[config.mk]
export PLATFORM = ihp-sg13g2
export DESIGN_NAME = dmni_mmr_bank_flat
export DESIGN_NICKNAME = d
export VERILOG_FILES = /design/src/rtl/dmni_mmr_bank_if.sv /design/src/rtl/dmni_mmr_bank.sv /design/src/flat_wrapper.sv
export SDC_FILE = /design/constraint.sdc
export NUM_CORES = 1
export LEC_CHECK = 0
export BUFFER_PORTS_ARGS = -buffer_cell sg13g2_buf_4
export CAP_MARGIN = 10
export CELL_PAD_IN_SITES_DETAIL_PLACEMENT = 1
export CELL_PAD_IN_SITES_GLOBAL_PLACEMENT = 2
export CORE_ASPECT_RATIO = 2
export CORE_MARGIN = 20
export CORE_UTILIZATION = 42
export CTS_CLUSTER_DIAMETER = 50
export DETAILED_ROUTE_END_ITERATION = 16
export PLACE_DENSITY_LB_ADDON = 0.1
export SYNTH_ARGS = -nofsm -noshare
export SYNTH_HDL_FRONTEND = slang
export SYNTH_SLANG_ARGS = --single-unit
[constraint.sdc]
create_clock -name clk_i -period 1.5 [get_ports clk_i]
set_input_delay 0.15 -clock clk_i [delete_from_list [all_inputs] [get_ports clk_i]]
set_output_delay 0.15 -clock clk_i [all_outputs]
set_load 0.01 [all_outputs]
[src/rtl/dmni_mmr_bank_if.sv]
// Config, broadcast-receive and channel-control signals of the DMNI register bank.
// The slave modport is the register bank; the master modport is the processor/DMA side.
interface dmni_mmr_bank_if #(
    parameter int N_CH = 2
) ();
    localparam int AW = $clog2(6 + 2 * N_CH);

    logic                   cfg_en_i;
    logic                   cfg_we_i;
    logic [AW-1:0]          cfg_addr_i;
    logic [31:0]            cfg_data_i;
    logic [31:0]            cfg_data_o;
    logic                   br_valid_i;
    logic                   br_ready_o;
    logic [3:0]             br_ksvc_i;
    logic [15:0]            br_seq_source_i;
    logic [15:0]            br_payload_i;
    logic [N_CH-1:0]        ch_start_o;
    logic [32*N_CH-1:0]     ch_size_o;
    logic [32*N_CH-1:0]     ch_addr_o;
    logic [N_CH-1:0]        ch_done_i;
    logic                   irq_o;

    modport slave (
        input  cfg_en_i, cfg_we_i, cfg_addr_i, cfg_data_i,
        input  br_valid_i, br_ksvc_i, br_seq_source_i, br_payload_i,
        input  ch_done_i,
        output cfg_data_o, br_ready_o, ch_start_o, ch_size_o, ch_addr_o, irq_o
    );

    modport master (
        output cfg_en_i, cfg_we_i, cfg_addr_i, cfg_data_i,
        output br_valid_i, br_ksvc_i, br_seq_source_i, br_payload_i,
        output ch_done_i,
        input  cfg_data_o, br_ready_o, ch_start_o, ch_size_o, ch_addr_o, irq_o
    );
endinterface

[src/rtl/dmni_mmr_bank.sv]
// DMNI memory-mapped register bank: N_CH Hermes DMA channel registers, BR receive FIFO, maskable IRQ.
// Define DMNI_RCV_TIMESTAMP_EN to add the receive-timestamp counter and per-entry timestamp storage.
module dmni_mmr_bank #(
    parameter int N_CH     = 2,
    parameter int BR_DEPTH = 4,
    parameter int TS_WIDTH = 32
) (
    input  logic            clk_i,
    input  logic            rst_ni,
    dmni_mmr_bank_if.slave  bus
);
    localparam int PW = $clog2(BR_DEPTH);

    logic [3:0]      ksvc_mem [BR_DEPTH];
    logic [31:0]     data_mem [BR_DEPTH];
    logic [PW-1:0]   wr_ptr;
    logic [PW-1:0]   rd_ptr;
    logic [PW:0]     count;
    logic [N_CH-1:0] busy;
    logic [N_CH-1:0] start_r;
    logic [N_CH:0]   pend;
    logic [N_CH:0]   mask;
    logic [31:0]     size_r [N_CH];
    logic [31:0]     addr_r [N_CH];
    logic [31:0]     rdata;
    logic [31:0]     rdata_q;
    logic            irq_q;
`ifdef DMNI_RCV_TIMESTAMP_EN
    logic [TS_WIDTH-1:0] ts_cnt;
    logic [TS_WIDTH-1:0] ts_mem [BR_DEPTH];
`endif

    logic [31:0]     a_idx;
    logic            rd_fire;
    logic            wr_fire;
    logic            fifo_nempty;
    logic            fifo_full;
    logic            push;
    logic            pop;
    logic [N_CH-1:0] done_set;
    logic [N_CH:0]   pend_w1c;

    assign a_idx       = 32'(bus.cfg_addr_i);
    assign rd_fire     = bus.cfg_en_i & ~bus.cfg_we_i;
    assign wr_fire     = bus.cfg_en_i & bus.cfg_we_i;
    assign fifo_nempty = (count != '0);
    assign fifo_full   = (count == (PW+1)'(BR_DEPTH));
    assign push        = bus.br_valid_i & ~fifo_full;
    assign pop         = rd_fire & (a_idx == 32'd4) & fifo_nempty;
    assign done_set    = bus.ch_done_i & busy;
    assign pend_w1c    = (wr_fire && a_idx == 32'd1) ? bus.cfg_data_i[N_CH:0] : '0;

    assign bus.br_ready_o = ~fifo_full;
    assign bus.cfg_data_o = rdata_q;
    assign bus.irq_o      = irq_q;
    assign bus.ch_start_o = start_r;

    for (genvar k = 0; k < N_CH; k++) begin : g_ch_out
        assign bus.ch_size_o[32*k +: 32] = size_r[k];
        assign bus.ch_addr_o[32*k +: 32] = addr_r[k];
    end

    // Head-of-FIFO fields read as zero when the FIFO is empty.
    always_comb begin
        rdata = '0;
        case (a_idx)
            32'd0: rdata = 32'({busy, fifo_full, fifo_nempty});
            32'd1: rdata = 32'(pend);
            32'd2: rdata = 32'(mask);
            32'd3: if (fifo_nempty) rdata = 32'(ksvc_mem[rd_ptr]);
            32'd4: if (fifo_nempty) rdata = data_mem[rd_ptr];
`ifdef DMNI_RCV_TIMESTAMP_EN
            32'd5: if (fifo_nempty) rdata = 32'(ts_mem[rd_ptr]);
`endif
            default: begin
                for (int k = 0; k < N_CH; k++) begin
                    if (a_idx == 32'(6 + 2 * k)) rdata = size_r[k];
                    if (a_idx == 32'(7 + 2 * k)) rdata = addr_r[k];
                end
            end
        endcase
    end

    always_ff @(posedge clk_i or negedge rst_ni) begin
        if (!rst_ni) begin
            rdata_q <= '0;
            irq_q   <= 1'b0;
            pend    <= '0;
            mask    <= '0;
        end else begin
            if (rd_fire) rdata_q <= rdata;
            irq_q <= |(pend & mask);
            // New events win over a same-cycle W1C of the same bit.
            pend  <= (pend & ~pend_w1c) | {done_set, push};
            if (wr_fire && a_idx == 32'd2) mask <= bus.cfg_data_i[N_CH:0];
        end
    end

    // A busy channel ignores all writes to its size/address registers until done.
    always_ff @(posedge clk_i or negedge rst_ni) begin
        if (!rst_ni) begin
            busy    <= '0;
            start_r <= '0;
            for (int k = 0; k < N_CH; k++) begin
                size_r[k] <= '0;
                addr_r[k] <= '0;
            end
        end else begin
            start_r <= '0;
            for (int k = 0; k < N_CH; k++) begin
                if (busy[k]) begin
                    if (bus.ch_done_i[k]) busy[k] <= 1'b0;
                end else if (wr_fire && a_idx == 32'(6 + 2 * k)) begin
                    size_r[k] <= bus.cfg_data_i;
                    if (bus.cfg_data_i != '0) begin
                        busy[k]    <= 1'b1;
                        start_r[k] <= 1'b1;
                    end
                end else if (wr_fire && a_idx == 32'(7 + 2 * k)) begin
                    addr_r[k] <= bus.cfg_data_i;
                end
            end
        end
    end

    always_ff @(posedge clk_i or negedge rst_ni) begin
        if (!rst_ni) begin
            wr_ptr <= '0;
            rd_ptr <= '0;
            count  <= '0;
            for (int i = 0; i < BR_DEPTH; i++) begin
                ksvc_mem[i] <= '0;
                data_mem[i] <= '0;
            end
        end else begin
            if (push) begin
                ksvc_mem[wr_ptr] <= bus.br_ksvc_i;
                data_mem[wr_ptr] <= {bus.br_seq_source_i, bus.br_payload_i};
                wr_ptr           <= wr_ptr + 1'b1;
            end
            if (pop) rd_ptr <= rd_ptr + 1'b1;
            case ({push, pop})
                2'b10:   count <= count + 1'b1;
                2'b01:   count <= count - 1'b1;
                default: count <= count;
            endcase
        end
    end

`ifdef DMNI_RCV_TIMESTAMP_EN
    always_ff @(posedge clk_i or negedge rst_ni) begin
        if (!rst_ni) begin
            ts_cnt <= '0;
            for (int i = 0; i < BR_DEPTH; i++) ts_mem[i] <= '0;
        end else begin
            ts_cnt <= ts_cnt + 1'b1;
            if (push) ts_mem[wr_ptr] <= ts_cnt;
        end
    end
`endif
endmodule
[src/flat_wrapper.sv]
// flat-port wrapper written by rule: the top's interface ports become plain ports
module dmni_mmr_bank_flat 
#(
    parameter int N_CH     = 2,
    parameter int BR_DEPTH = 4,
    parameter int TS_WIDTH = 32
)
  (clk_i, rst_ni, bus_cfg_en_i, bus_cfg_we_i, bus_cfg_addr_i, bus_cfg_data_i, bus_br_valid_i, bus_br_ksvc_i, bus_br_seq_source_i, bus_br_payload_i, bus_ch_done_i, bus_cfg_data_o, bus_br_ready_o, bus_ch_start_o, bus_ch_size_o, bus_ch_addr_o, bus_irq_o);
  dmni_mmr_bank_if #(.N_CH(N_CH)) bus_i ();
  input  logic clk_i;
  input  logic rst_ni;
  input wire logic [$bits(bus_i.cfg_en_i)-1:0] bus_cfg_en_i;
  input wire logic [$bits(bus_i.cfg_we_i)-1:0] bus_cfg_we_i;
  input wire logic [$bits(bus_i.cfg_addr_i)-1:0] bus_cfg_addr_i;
  input wire logic [$bits(bus_i.cfg_data_i)-1:0] bus_cfg_data_i;
  input wire logic [$bits(bus_i.br_valid_i)-1:0] bus_br_valid_i;
  input wire logic [$bits(bus_i.br_ksvc_i)-1:0] bus_br_ksvc_i;
  input wire logic [$bits(bus_i.br_seq_source_i)-1:0] bus_br_seq_source_i;
  input wire logic [$bits(bus_i.br_payload_i)-1:0] bus_br_payload_i;
  input wire logic [$bits(bus_i.ch_done_i)-1:0] bus_ch_done_i;
  output wire logic [$bits(bus_i.cfg_data_o)-1:0] bus_cfg_data_o;
  output wire logic [$bits(bus_i.br_ready_o)-1:0] bus_br_ready_o;
  output wire logic [$bits(bus_i.ch_start_o)-1:0] bus_ch_start_o;
  output wire logic [$bits(bus_i.ch_size_o)-1:0] bus_ch_size_o;
  output wire logic [$bits(bus_i.ch_addr_o)-1:0] bus_ch_addr_o;
  output wire logic [$bits(bus_i.irq_o)-1:0] bus_irq_o;
  assign bus_i.cfg_en_i = bus_cfg_en_i;
  assign bus_i.cfg_we_i = bus_cfg_we_i;
  assign bus_i.cfg_addr_i = bus_cfg_addr_i;
  assign bus_i.cfg_data_i = bus_cfg_data_i;
  assign bus_i.br_valid_i = bus_br_valid_i;
  assign bus_i.br_ksvc_i = bus_br_ksvc_i;
  assign bus_i.br_seq_source_i = bus_br_seq_source_i;
  assign bus_i.br_payload_i = bus_br_payload_i;
  assign bus_i.ch_done_i = bus_ch_done_i;
  assign bus_cfg_data_o = bus_i.cfg_data_o;
  assign bus_br_ready_o = bus_i.br_ready_o;
  assign bus_ch_start_o = bus_i.ch_start_o;
  assign bus_ch_size_o = bus_i.ch_size_o;
  assign bus_ch_addr_o = bus_i.ch_addr_o;
  assign bus_irq_o = bus_i.irq_o;
  dmni_mmr_bank #(.N_CH(N_CH), .BR_DEPTH(BR_DEPTH), .TS_WIDTH(TS_WIDTH)) u_core (.clk_i(clk_i), .rst_ni(rst_ni), .bus(bus_i));
endmodule
==> results of run 1 <==
flip-flops by register name (all words and copies together), names as in the netlist:
signal                 cells
u_core.bus.cfg_data_o     32
u_core.busy                2
u_core.rd_ptr              2
u_core.wr_ptr              2
u_core.count               3
u_core.bus.ch_start_o      2
u_core.bus.irq_o           1
u_core.mask                3
u_core.data_mem          128
u_core.bus.ch_size_o      64
u_core.pend                3
u_core.bus.ch_addr_o      64
u_core.ksvc_mem           16
final timing paths:
check | cells past startpoint | end | slack (ns) | startpoint
worst max-delay path | 6 | u_core.data_mem[126]$_DFFE_PN0P_ | 0.15 | u_core.count[0]$_DFFE_PN0P_
worst min register to register | 2 | u_core.bus.cfg_data_o[26]$_DFFE_PN0P_ | 0.29 | u_core.bus.cfg_data_o[26]$_DFFE_PN0P_
max in group asynchronous | 4 | u_core.ksvc_mem[7]$_DFFE_PN0P_ | 0.74 | rst_ni
worst max register to register | 6 | u_core.data_mem[126]$_DFFE_PN0P_ | 0.15 | u_core.count[0]$_DFFE_PN0P_
min in group asynchronous | 2 | u_core.data_mem[82]$_DFFE_PN0P_ | 0.28 | rst_ni
worst min-delay path | 3 | u_core.bus.ch_addr_o[60]$_DFFE_PN0P_ | 0.07 | bus_cfg_data_i[28]
logic make-up (layout without fill, tap and decap cells):
kind of cell / after synthesis / count (layout) / share of synthesized area, %
multiplexers: 309 / 309 / 23.2
XOR/XNOR: 7 / 7 / 0.374
AO/OA/AOI/OAI: 150 / 150 / 6.24
AND/OR/NAND/NOR: 144 / 144 / 5.01
buffers and inverters: 115 / 539 / 7.15
flip-flops: 322 / 322 / 58.0
power breakdown:
part | internal, mW | switching, mW | total [mW]
Clock | 5.53 | 2.65 | 8.18
Sequential | 15.5 | 1.30 | 16.8
Combinational | 3.94 | 2.51 | 6.45
worst reg2reg max path, stage by stage (launching register included):
cell and delay (ns):
dfrbpq_1 0.29, nor2_2 0.09, and2_1 0.12, nor4_1 0.19
buf_8 0.16, buf_2 0.18, mux2_1 0.19
cell usage in the layout, fill, tap and decap left out, types with 20 or more instances in the layout:
master and n:
o21ai_1 34, mux4_1 35, a22oi_1 47, mux2_1 274, buf_1 132, nand3_1 20, and2_1 23, inv_1 33
buf_16 58, nand2_1 27, buf_2 41, buf_4 250, nand2b_1 22, dfrbpq_1 322, a221oi_1 34, buf_8 21
cell type report:
type,count,area [um2]
Multi-Input combinational cell,610,9470
Clock buffer,57,2590
Inverter,33,183
Fill cell,3711,30300
Clock inverter,4,25.4
Timing Repair Buffer,445,5500
Sequential cell,322,15800
metal layers:
metal / wire (um) / up-vias
Metal1: - / 5013
Metal2: 35400 / 4844
Metal3: 30900 / 101
Metal4: 1710 / 0
Metal5: 0 / -
through the flow:
step                      hold slack (ns)  TNS (ns)  total power [mW]  instance area (um2)
final                              0.0733         0              31.4                33500
after global placement              0.276         0              23.3                30900
after detailed placement            0.287    -0.667              23.4                30900
after floorplan                     0.246         0              20.6                27200
after global routing               0.0206         0              32.5                33500
after CTS                          0.0230         0              31.6                33500
==> flow_metrics.py, run 1 <==
metrics = {
    "run_status": {
        "status": "finished, final reports clean",
    },
    "placement": {
        "placed_cells": 1410,
        "dpl.hpwl_um": 54900,
        "place_congestion": 0.546,
        "dp_slack_ns": -0.0979,
        "portBuffers": 242,
    },
    "drt": {
        "drcViolationCount": 0,
        "vias": 9958,
        "postRouteWirelength_um": 68000,
        "wl_per_cell_um": 46.2,
        "vias_per_cell": 6.77,
        "first_pass_iters": 4,
        "antenna_left": 0,
        "drt_iter0_drc": 434,
    },
    "timing": {
        "timing.fmax_ghz": 0.743,
        "slew_headroom_pct": 86.4,
        "hold_violations": 0,
        "rsz0062_at_grt": "false",
        "drv_fanout": 0,
        "fin_crit_ns": 1.35,
        "tightest_slew_ns": 0.342,
        "setup_violations": 0,
        "fin_crit_sh_pct": 89.8,
        "worst_slack_ns": 0.153,
        "drv_slew": 0,
        "skew_ns": 0.00645,
    },
    "finish": {
        "nNetsFinal": 1541,
        "drive_above_1_share_pct": 26.7,
        "instances_no_fill": 1471,
        "area_delta_synth_final_pct": 23.4,
        "utilization_pct": 52.6,
        "antenna_cells": 0,
    },
    "grt": {
        "grt_use_metal4_pct": 0.0848,
        "grt.busiest_layer": "Metal2",
        "use_metal3_pct": 16.3,
        "grt.total_usage_pct": 10.3,
        "grt_pass1_wl_um": 98200,
        "grt_pass1_vias": 11080,
        "use_metal2_pct": 25.8,
        "antenna_found_initial": 0,
        "grt-ovfl-total": 0,
        "grt_max_degree": 9,
    },
    "clock_tree": {
        "cts_root_buf": "buf_16",
        "ctsHoldBuffers": 0,
        "path_clk_slew_ns": 0.03,
        "cts_setup_buffers": 0,
        "clock_latency_ns": 0.27,
        "htree_levels": 3,
        "tritoncts": "built",
        "cts_sinks": 322,
        "cts_made_buffers": 50,
        "clock_path_buffers": 3,
        "cts_resized": 0,
    },
    "power_and_ir_drop": {
        "irDropWorstVdd_v": 0.00944,
        "p_leak_nw": 2080,
        "power.density_nw_per_um2": 937,
    },
    "floorplan": {
        "die_area_um2": 87900,
        "tapCellCount": 0,
        "die_w_um": 220,
        "initial_core_util_pct": 42.6,
        "io_pins": 243,
        "rows": 94,
        "coreArea_um2": 63800,
        "dieHeight_um": 400,
    },
    "yosys": {
        "syn_avg_cell_area_um2": 26.0,
        "synth_top_area_share_pct": 58.0,
        "ys_seq_elements": 322,
        "synthFlopType": "dfrbpq_1",
        "syn-instance-count": 1047,
        "yosys-top-cells-count": "dfrbpq_1 (322), mux2_1 (274), a22oi_1 (47)",
        "synthTopCellsByArea": "dfrbpq_1 (58%), mux2_1 (18%), mux4_1 (4.9%)",
        "yosys_warnings": 1,
        "synth_largest_area_cell": "dfrbpq_1",
        "ys_seq_area_share_pct": 58.0,
        "synth_nets": 1126,
        "synth.most_common_cell": "dfrbpq_1",
        "synth_area_um2": 27200,
        "synth_cell_types": 36,
    },
    "setup_path": {
        "cp-start-kind": "flop",
        "cp_top_family": "simple AND/OR/NAND/NOR gates",
        "cp-end-kind": "flop",
        "worstPathArrival_ns": 1.50,
        "slowest_stage": "dfrbpq_1",
        "path_cells": "nor2_2 -> and2_1 -> nor4_1 -> buf_8 -> buf_2 -> mux2_1",
        "critPathBufInv": 2,
        "max_stage_delay_ns": 0.29,
        "cp_max_fo": 8,
        "crit_type": "reg2reg",
        "worstPathRequired_ns": 1.65,
    },
    "min_path": {
        "hold_path.class": "in2reg",
    },
    "flow_run": {
        "max-cap-violations": 0,
    },
}
No activity file was read; power rests on OpenSTA's default activity.
==> inputs of run 2 (changes only) <==
Settings changed: REMOVE_ABC_BUFFERS from default to 1.
==> run 2 against run 1 <==
Critical path depth unchanged. Hold slack worse by 0.021 ns. Sequential power about the same. Via count up 0.25%. Critical path type unchanged. Largest cell class unchanged. Die area unchanged. Largest power group unchanged.
==> flow_metrics.py, run 2 (synthesis results as in run 1) <==
metrics = {
    "run_status": {
        "status": "finished, final reports clean",
    },
    "floorplan": {
        "tapCellCount": 0,
        "dieHeight_um": 400,
        "rows": 94,
        "io_pins": 243,
        "die_w_um": 220,
        "coreArea_um2": 63800,
        "die_area_um2": 87900,
        "initial_core_util_pct": 42.6,
    },
    "placement": {
        "dpl.hpwl_um": 55100,
        "portBuffers": 242,
        "place_congestion": 0.544,
        "placed_area_um2": 30900,
    },
    "power_and_ir_drop": {
        "power.internal_mw": 25.1,
        "irDropWorstVdd_v": 0.0144,
        "seq_power_share_pct": 53.3,
        "pwr-share-comb_pct": 20.4,
        "clock_power_share_pct": 26.3,
        "p_sw_share_pct": 20.1,
        "power.density_nw_per_um2": 936,
        "p_sw_mw": 6.32,
        "total_power_mw": 31.4,
        "p_leak_nw": 2080,
    },
    "setup_path": {
        "crit_type": "reg2reg",
        "cp_top_family": "buffers and inverters",
        "worstPathArrival_ns": 1.52,
        "max_stage_delay_ns": 0.31,
        "path_cells": "buf_8 -> buf_16 -> buf_4 -> mux4_1 -> a221oi_1 -> o21ai_1",
        "cp-start-kind": "flop",
        "worstPathRequired_ns": 1.65,
        "cp-end-kind": "flop",
        "slowest_stage": "mux4_1",
        "cp_max_fo": 8,
        "critPathBufInv": 3,
    },
    "timing": {
        "tns_ns": 0,
        "hold_violations": 0,
        "rsz0062_at_grt": "false",
        "setup_violations": 0,
        "timing.fmax_ghz": 0.733,
        "tightest_slew_ns": 0.404,
        "drv_fanout": 0,
        "drv_slew": 0,
        "slew_headroom_pct": 83.9,
        "fin_crit_sh_pct": 91.0,
        "whs_ns": 0.0527,
        "skew_ns": 0.00460,
        "fin_crit_ns": 1.37,
    },
    "finish": {
        "most-common-layout-cells": "dfrbpq_1 (321), mux2_1 (274), buf_4 (258)",
        "design_area_um2": 33600,
        "nNetsFinal": 1535,
        "drive_above_1_share_pct": 27.3,
        "antenna_cells": 0,
        "n_fill_cell": 3697,
        "largest_reg_flops": 128,
        "area_delta_synth_final_pct": 23.6,
        "layout_commonest_cell": "dfrbpq_1",
        "regMostFlops": "u_core.data_mem",
        "utilization_pct": 52.7,
    },
    "clock_tree": {
        "path_clk_slew_ns": 0.02,
        "cts_root_buf": "buf_16",
        "cts_sinks": 322,
        "tritoncts": "built",
        "htree_levels": 3,
        "clock_path_buffers": 3,
        "cts_made_buffers": 51,
        "clock_latency_ns": 0.28,
        "cts_setup_buffers": 0,
    },
    "drt": {
        "wl_per_cell_um": 47.0,
        "vias": 9983,
        "vias_per_cell": 6.81,
        "postRouteWirelength_um": 68900,
        "drt_iter0_drc": 556,
        "drcViolationCount": 0,
        "first_pass_iters": 4,
        "antenna_left": 0,
    },
    "min_path": {
        "hold_path.class": "in2reg",
    },
    "grt": {
        "grt.total_usage_pct": 10.4,
        "grt-ovfl-total": 0,
        "grt_pass1_wl_um": 98900,
        "grt_max_degree": 9,
        "antenna_found_initial": 0,
        "grt_pass1_vias": 11223,
    },
    "flow_run": {
        "max-cap-violations": 0,
    },
}
[run 2: cell types whose count changed in the layout (fill, tap and decap cells not counted), sizes merged]
cell  change
inv       +1
buf       -6
[run 2: worst paths after layout]
check / start / to / slack [ns] / cells past startpoint
setup / recovery: u_core.rd_ptr[0]$_DFFE_PN0P_ / u_core.bus.cfg_data_o[17]$_DFFE_PN0P_ / 0.13 / 6
hold / removal: bus_cfg_data_i[3] / u_core.bus.ch_size_o[3]$_DFFE_PN0P_ / 0.05 / 3
setup reg to reg: u_core.rd_ptr[0]$_DFFE_PN0P_ / u_core.bus.cfg_data_o[17]$_DFFE_PN0P_ / 0.13 / 6
hold reg to reg: u_core.bus.cfg_data_o[13]$_DFFE_PN0P_ / u_core.bus.cfg_data_o[13]$_DFFE_PN0P_ / 0.29 / 2
max in group asynchronous: rst_ni / u_core.bus.ch_addr_o[5]$_DFFE_PN0P_ / 0.82 / 4
min in group asynchronous: rst_ni / u_core.bus.cfg_data_o[26]$_DFFE_PN0P_ / 0.19 / 2
[run 2: cell type report]
type	count	area (um2)	area share, %
Clock buffer	58	2610	7.77
Timing Repair Buffer	438	5510	16.4
Clock inverter	5	38.1	0.113
Sequential cell	322	15800	47.0
Multi-Input combinational cell	610	9480	28.2
Inverter	33	183	0.546
[run 2: timing repair]
| action | 4_1_cts | 5_1_grt |
|---|---|---|
| hold buffers | 0 | 0 |
| endpoints found under the hold margin | 0 | 0 |
| endpoints found under the setup margin | 8 | 25 |
| gates resized for setup | 2 | 2 |
[run 2: power groups by stage]
stage / Sequential, mW / Combinational, mW / Clock (mW)
6_report: 16.7 / 6.40 / 8.28
5_1_grt: 17.0 / 6.90 / 8.62
3_3_place_gp: 16.8 / 6.36 / 0
2_1_floorplan: 16.7 / 3.84 / 0
4_1_cts: 16.8 / 6.50 / 8.33
3_5_place_dp: 16.9 / 6.46 / 0
[run 2: through the flow]
step	setup slack [ns]	instances
floorplan	-1.72	965
global placement	0.0632	1402
detailed placement	-0.169	1403
CTS	0.0134	1466
global route	0.0298	1466
finish	0.135	1466
[run 2: metal layers]
metal   part of all wire [%]  routed length (um)  GRT usage [%]
Metal4                   1.8                1210         0.0499
Metal2                    53               36600           26.3
Metal5                     0                   0              0
Metal3                    45               31100           16.3
[run 2: tightest hold or removal path: stages]
cell,delay [ns]
buf_4,0.07
nand2_1,0.04
o21ai_1,0.04
==> inputs of run 3 (changes only) <==
Settings changed: CORE_ASPECT_RATIO 2 to default, GPL_ROUTABILITY_DRIVEN from default to 0.
==> run 3 against run 2 <==
Via count up 1.5%. Core utilization up 2.5 points. Count of clock-buffer cells in the layout up 17. Register-to-register slack worse by 0.02 ns. Flip-flop and latch count unchanged. Non-clock buffer count up 53. Critical path type unchanged. Global-route usage down 0.21 points. First-iteration DRC count down 27%.
==> flow_metrics.py, run 3 (synthesis results as in run 1) <==
metrics = {
    "floorplan": {
        "dieHeight_um": 294,
        "tapCellCount": 0,
        "initial_core_util_pct": 42.9,
        "rows": 66,
        "die_w_um": 294,
        "die_area_um2": 86700,
        "coreArea_um2": 63300,
        "io_pins": 243,
    },
    "power_and_ir_drop": {
        "power.internal_mw": 26.0,
        "total_power_mw": 32.5,
        "p_leak_nw": 1990,
        "p_sw_mw": 6.51,
        "p_sw_share_pct": 20.0,
        "power.density_nw_per_um2": 930,
        "seq_power_share_pct": 51.5,
        "pwr-share-comb_pct": 19.4,
        "irDropWorstVdd_v": 0.0157,
        "clock_power_share_pct": 29.1,
    },
    "drt": {
        "wl_metal2_um": 36100,
        "antenna_left": 0,
        "drcViolationCount": 0,
        "first_pass_iters": 4,
        "wl_per_cell_um": 44.2,
        "route.metal4.wl_um": 524,
        "vias": 10128,
        "postRouteWirelength_um": 68500,
        "vias_per_cell": 6.53,
        "metal3WireLength_um": 31800,
        "drt_iter0_drc": 406,
    },
    "clock_tree": {
        "path_clk_slew_ns": 0.03,
        "clock_latency_ns": 0.33,
        "tritoncts": "built",
        "cts_sinks": 322,
        "cts_made_buffers": 58,
        "cts_setup_buffers": 0,
        "htree_levels": 3,
        "cts_root_buf": "buf_8",
        "clock_path_buffers": 3,
    },
    "setup_path": {
        "reg2reg_from": "u_core.count[1]$_DFFE_PN0P_",
        "crit_type": "reg2reg",
        "r2r_slack_ns": 0.12,
        "cp-end-kind": "flop",
        "worstPathArrival_ns": 1.59,
        "startpoint": "u_core.count[1]$_DFFE_PN0P_",
        "r2r_end": "u_core.data_mem[118]$_DFFE_PN0P_",
        "r2r_cells": 6,
        "worstPathRequired_ns": 1.71,
        "cp-start-kind": "flop",
        "cp_max_fo": 8,
        "crit_path_end": "u_core.data_mem[118]$_DFFE_PN0P_",
    },
    "finish": {
        "largest_reg_flops": 128,
        "layout_commonest_cell": "dfrbpq_1",
        "nNetsFinal": 1595,
        "design_area_um2": 34900,
        "regMostFlops": "u_core.data_mem",
        "drive_above_1_share_pct": 27.7,
        "area_delta_synth_final_pct": 28.5,
        "most-common-layout-cells": "dfrbpq_1 (322), mux2_1 (274), buf_4 (253)",
        "antenna_cells": 0,
    },
    "timing": {
        "drv_fanout": 0,
        "hold_violations": 0,
        "setup_violations": 0,
        "worst_slack_ns": 0.117,
        "slew_headroom_pct": 84.9,
        "rsz0062_at_grt": "false",
        "fin_crit_ns": 1.38,
        "skew_ns": 0.00896,
        "drv_slew": 0,
        "tightest_slew_ns": 0.378,
        "timing.fmax_ghz": 0.723,
        "tns_ns": 0,
        "fin_crit_sh_pct": 92.2,
    },
    "grt": {
        "grt_max_degree": 9,
        "grt_pass1_wl_um": 97900,
        "antenna_found_initial": 0,
        "grt_pass1_vias": 11421,
        "grt.total_usage_pct": 10.2,
        "grt-ovfl-total": 0,
    },
    "placement": {
        "dpl.hpwl_um": 53600,
        "portBuffers": 242,
        "dp_slack_ns": 0.116,
        "placed_area_um2": 30700,
    },
    "run_status": {
        "status": "finished, final reports clean",
    },
    "flow_run": {
        "max-cap-violations": 0,
    },
    "min_path": {
        "hold_path.class": "in2reg",
    },
}
run 3: cell count changes in the layout (fill, tap and decap cells not counted), moves of 5 or more:
cell           change
inv_2              +7
buf_4              -5
dlygate4sd3_1     +61
inv_1              +8
buf_8              +9
buf_1             -16
buf_2             +20
run 3: layout make-up:
cell class / instances / area, um2
fill: 3562 / 28400
sequential: 322 / 15800
multi-input combinational: 610 / 9470
timing repair buffer: 491 / 6310
clock buffer: 75 / 3050
inverter: 33 / 183
clock inverter: 20 / 132
run 3: through the flow:
| step | util (%) | instances | hold slack (ns) |
|---|---|---|---|
| 4_1_cts | 54.7 | 1536 | 0.000514 |
| 5_1_grt | 55.1 | 1551 | 0.000776 |
| 3_3_place_gp | 48.5 | 1395 | 0.275 |
| 6_report | 55.1 | 1551 | 0.0376 |
| 2_1_floorplan | - | 965 | 0.246 |
| 3_5_place_dp | 48.5 | 1395 | 0.283 |
run 3: how the worst min path moves through the flow:
stage	from	end	slack, ns	cells after the start
floorplan	rst_ni	u_core.bus.cfg_data_o[0]$_DFFE_PN0P_	0.25	0
global placement	u_core.bus.cfg_data_o[8]$_DFFE_PN0P_	u_core.bus.cfg_data_o[8]$_DFFE_PN0P_	0.27	2
detailed placement	u_core.bus.cfg_data_o[8]$_DFFE_PN0P_	u_core.bus.cfg_data_o[8]$_DFFE_PN0P_	0.28	2
CTS	rst_ni	u_core.data_mem[86]$_DFFE_PN0P_	0.0005	1
global route	bus_cfg_data_i[10]	u_core.bus.ch_size_o[10]$_DFFE_PN0P_	0.0008	2
finish	bus_cfg_data_i[10]	u_core.bus.ch_addr_o[10]$_DFFE_PN0P_	0.04	2
run 3: worst max-delay path: stages, from the launching register on:
cell and delay [ns]:
dfrbpq_1 0.25, nor2_2 0.07, and2_1 0.13, nor4_1 0.19, buf_4 0.22, buf_2 0.20
mux2_1 0.20
run 3: timing repair:
action,CTS,global route
hold buffers,46,15
endpoints found under the setup margin,0,1
hold endpoints to repair,131,29
resized for setup,0,1
run 3: power by group through the flow:
| stage | logic, mW | registers [mW] | clock network, mW |
|---|---|---|---|
| after global placement | 6.16 | 16.8 | 0 |
| after CTS | 6.36 | 16.8 | 9.46 |
| after floorplan | 3.84 | 16.7 | 0 |
| after global routing | 6.76 | 17.0 | 9.78 |
| after detailed placement | 6.25 | 16.8 | 0 |
| final | 6.30 | 16.7 | 9.43 |
run 3: layer usage:
| metal | vias up | global-route usage, % | share of wire, % |
|---|---|---|---|
| Metal1 | 5122 | - | - |
| Metal2 | 4924 | 24.3 | 53 |
| Metal3 | 82 | 17.2 | 46 |
| Metal4 | 0 | 0 | 0.76 |
| Metal5 | - | 0 | 0 |
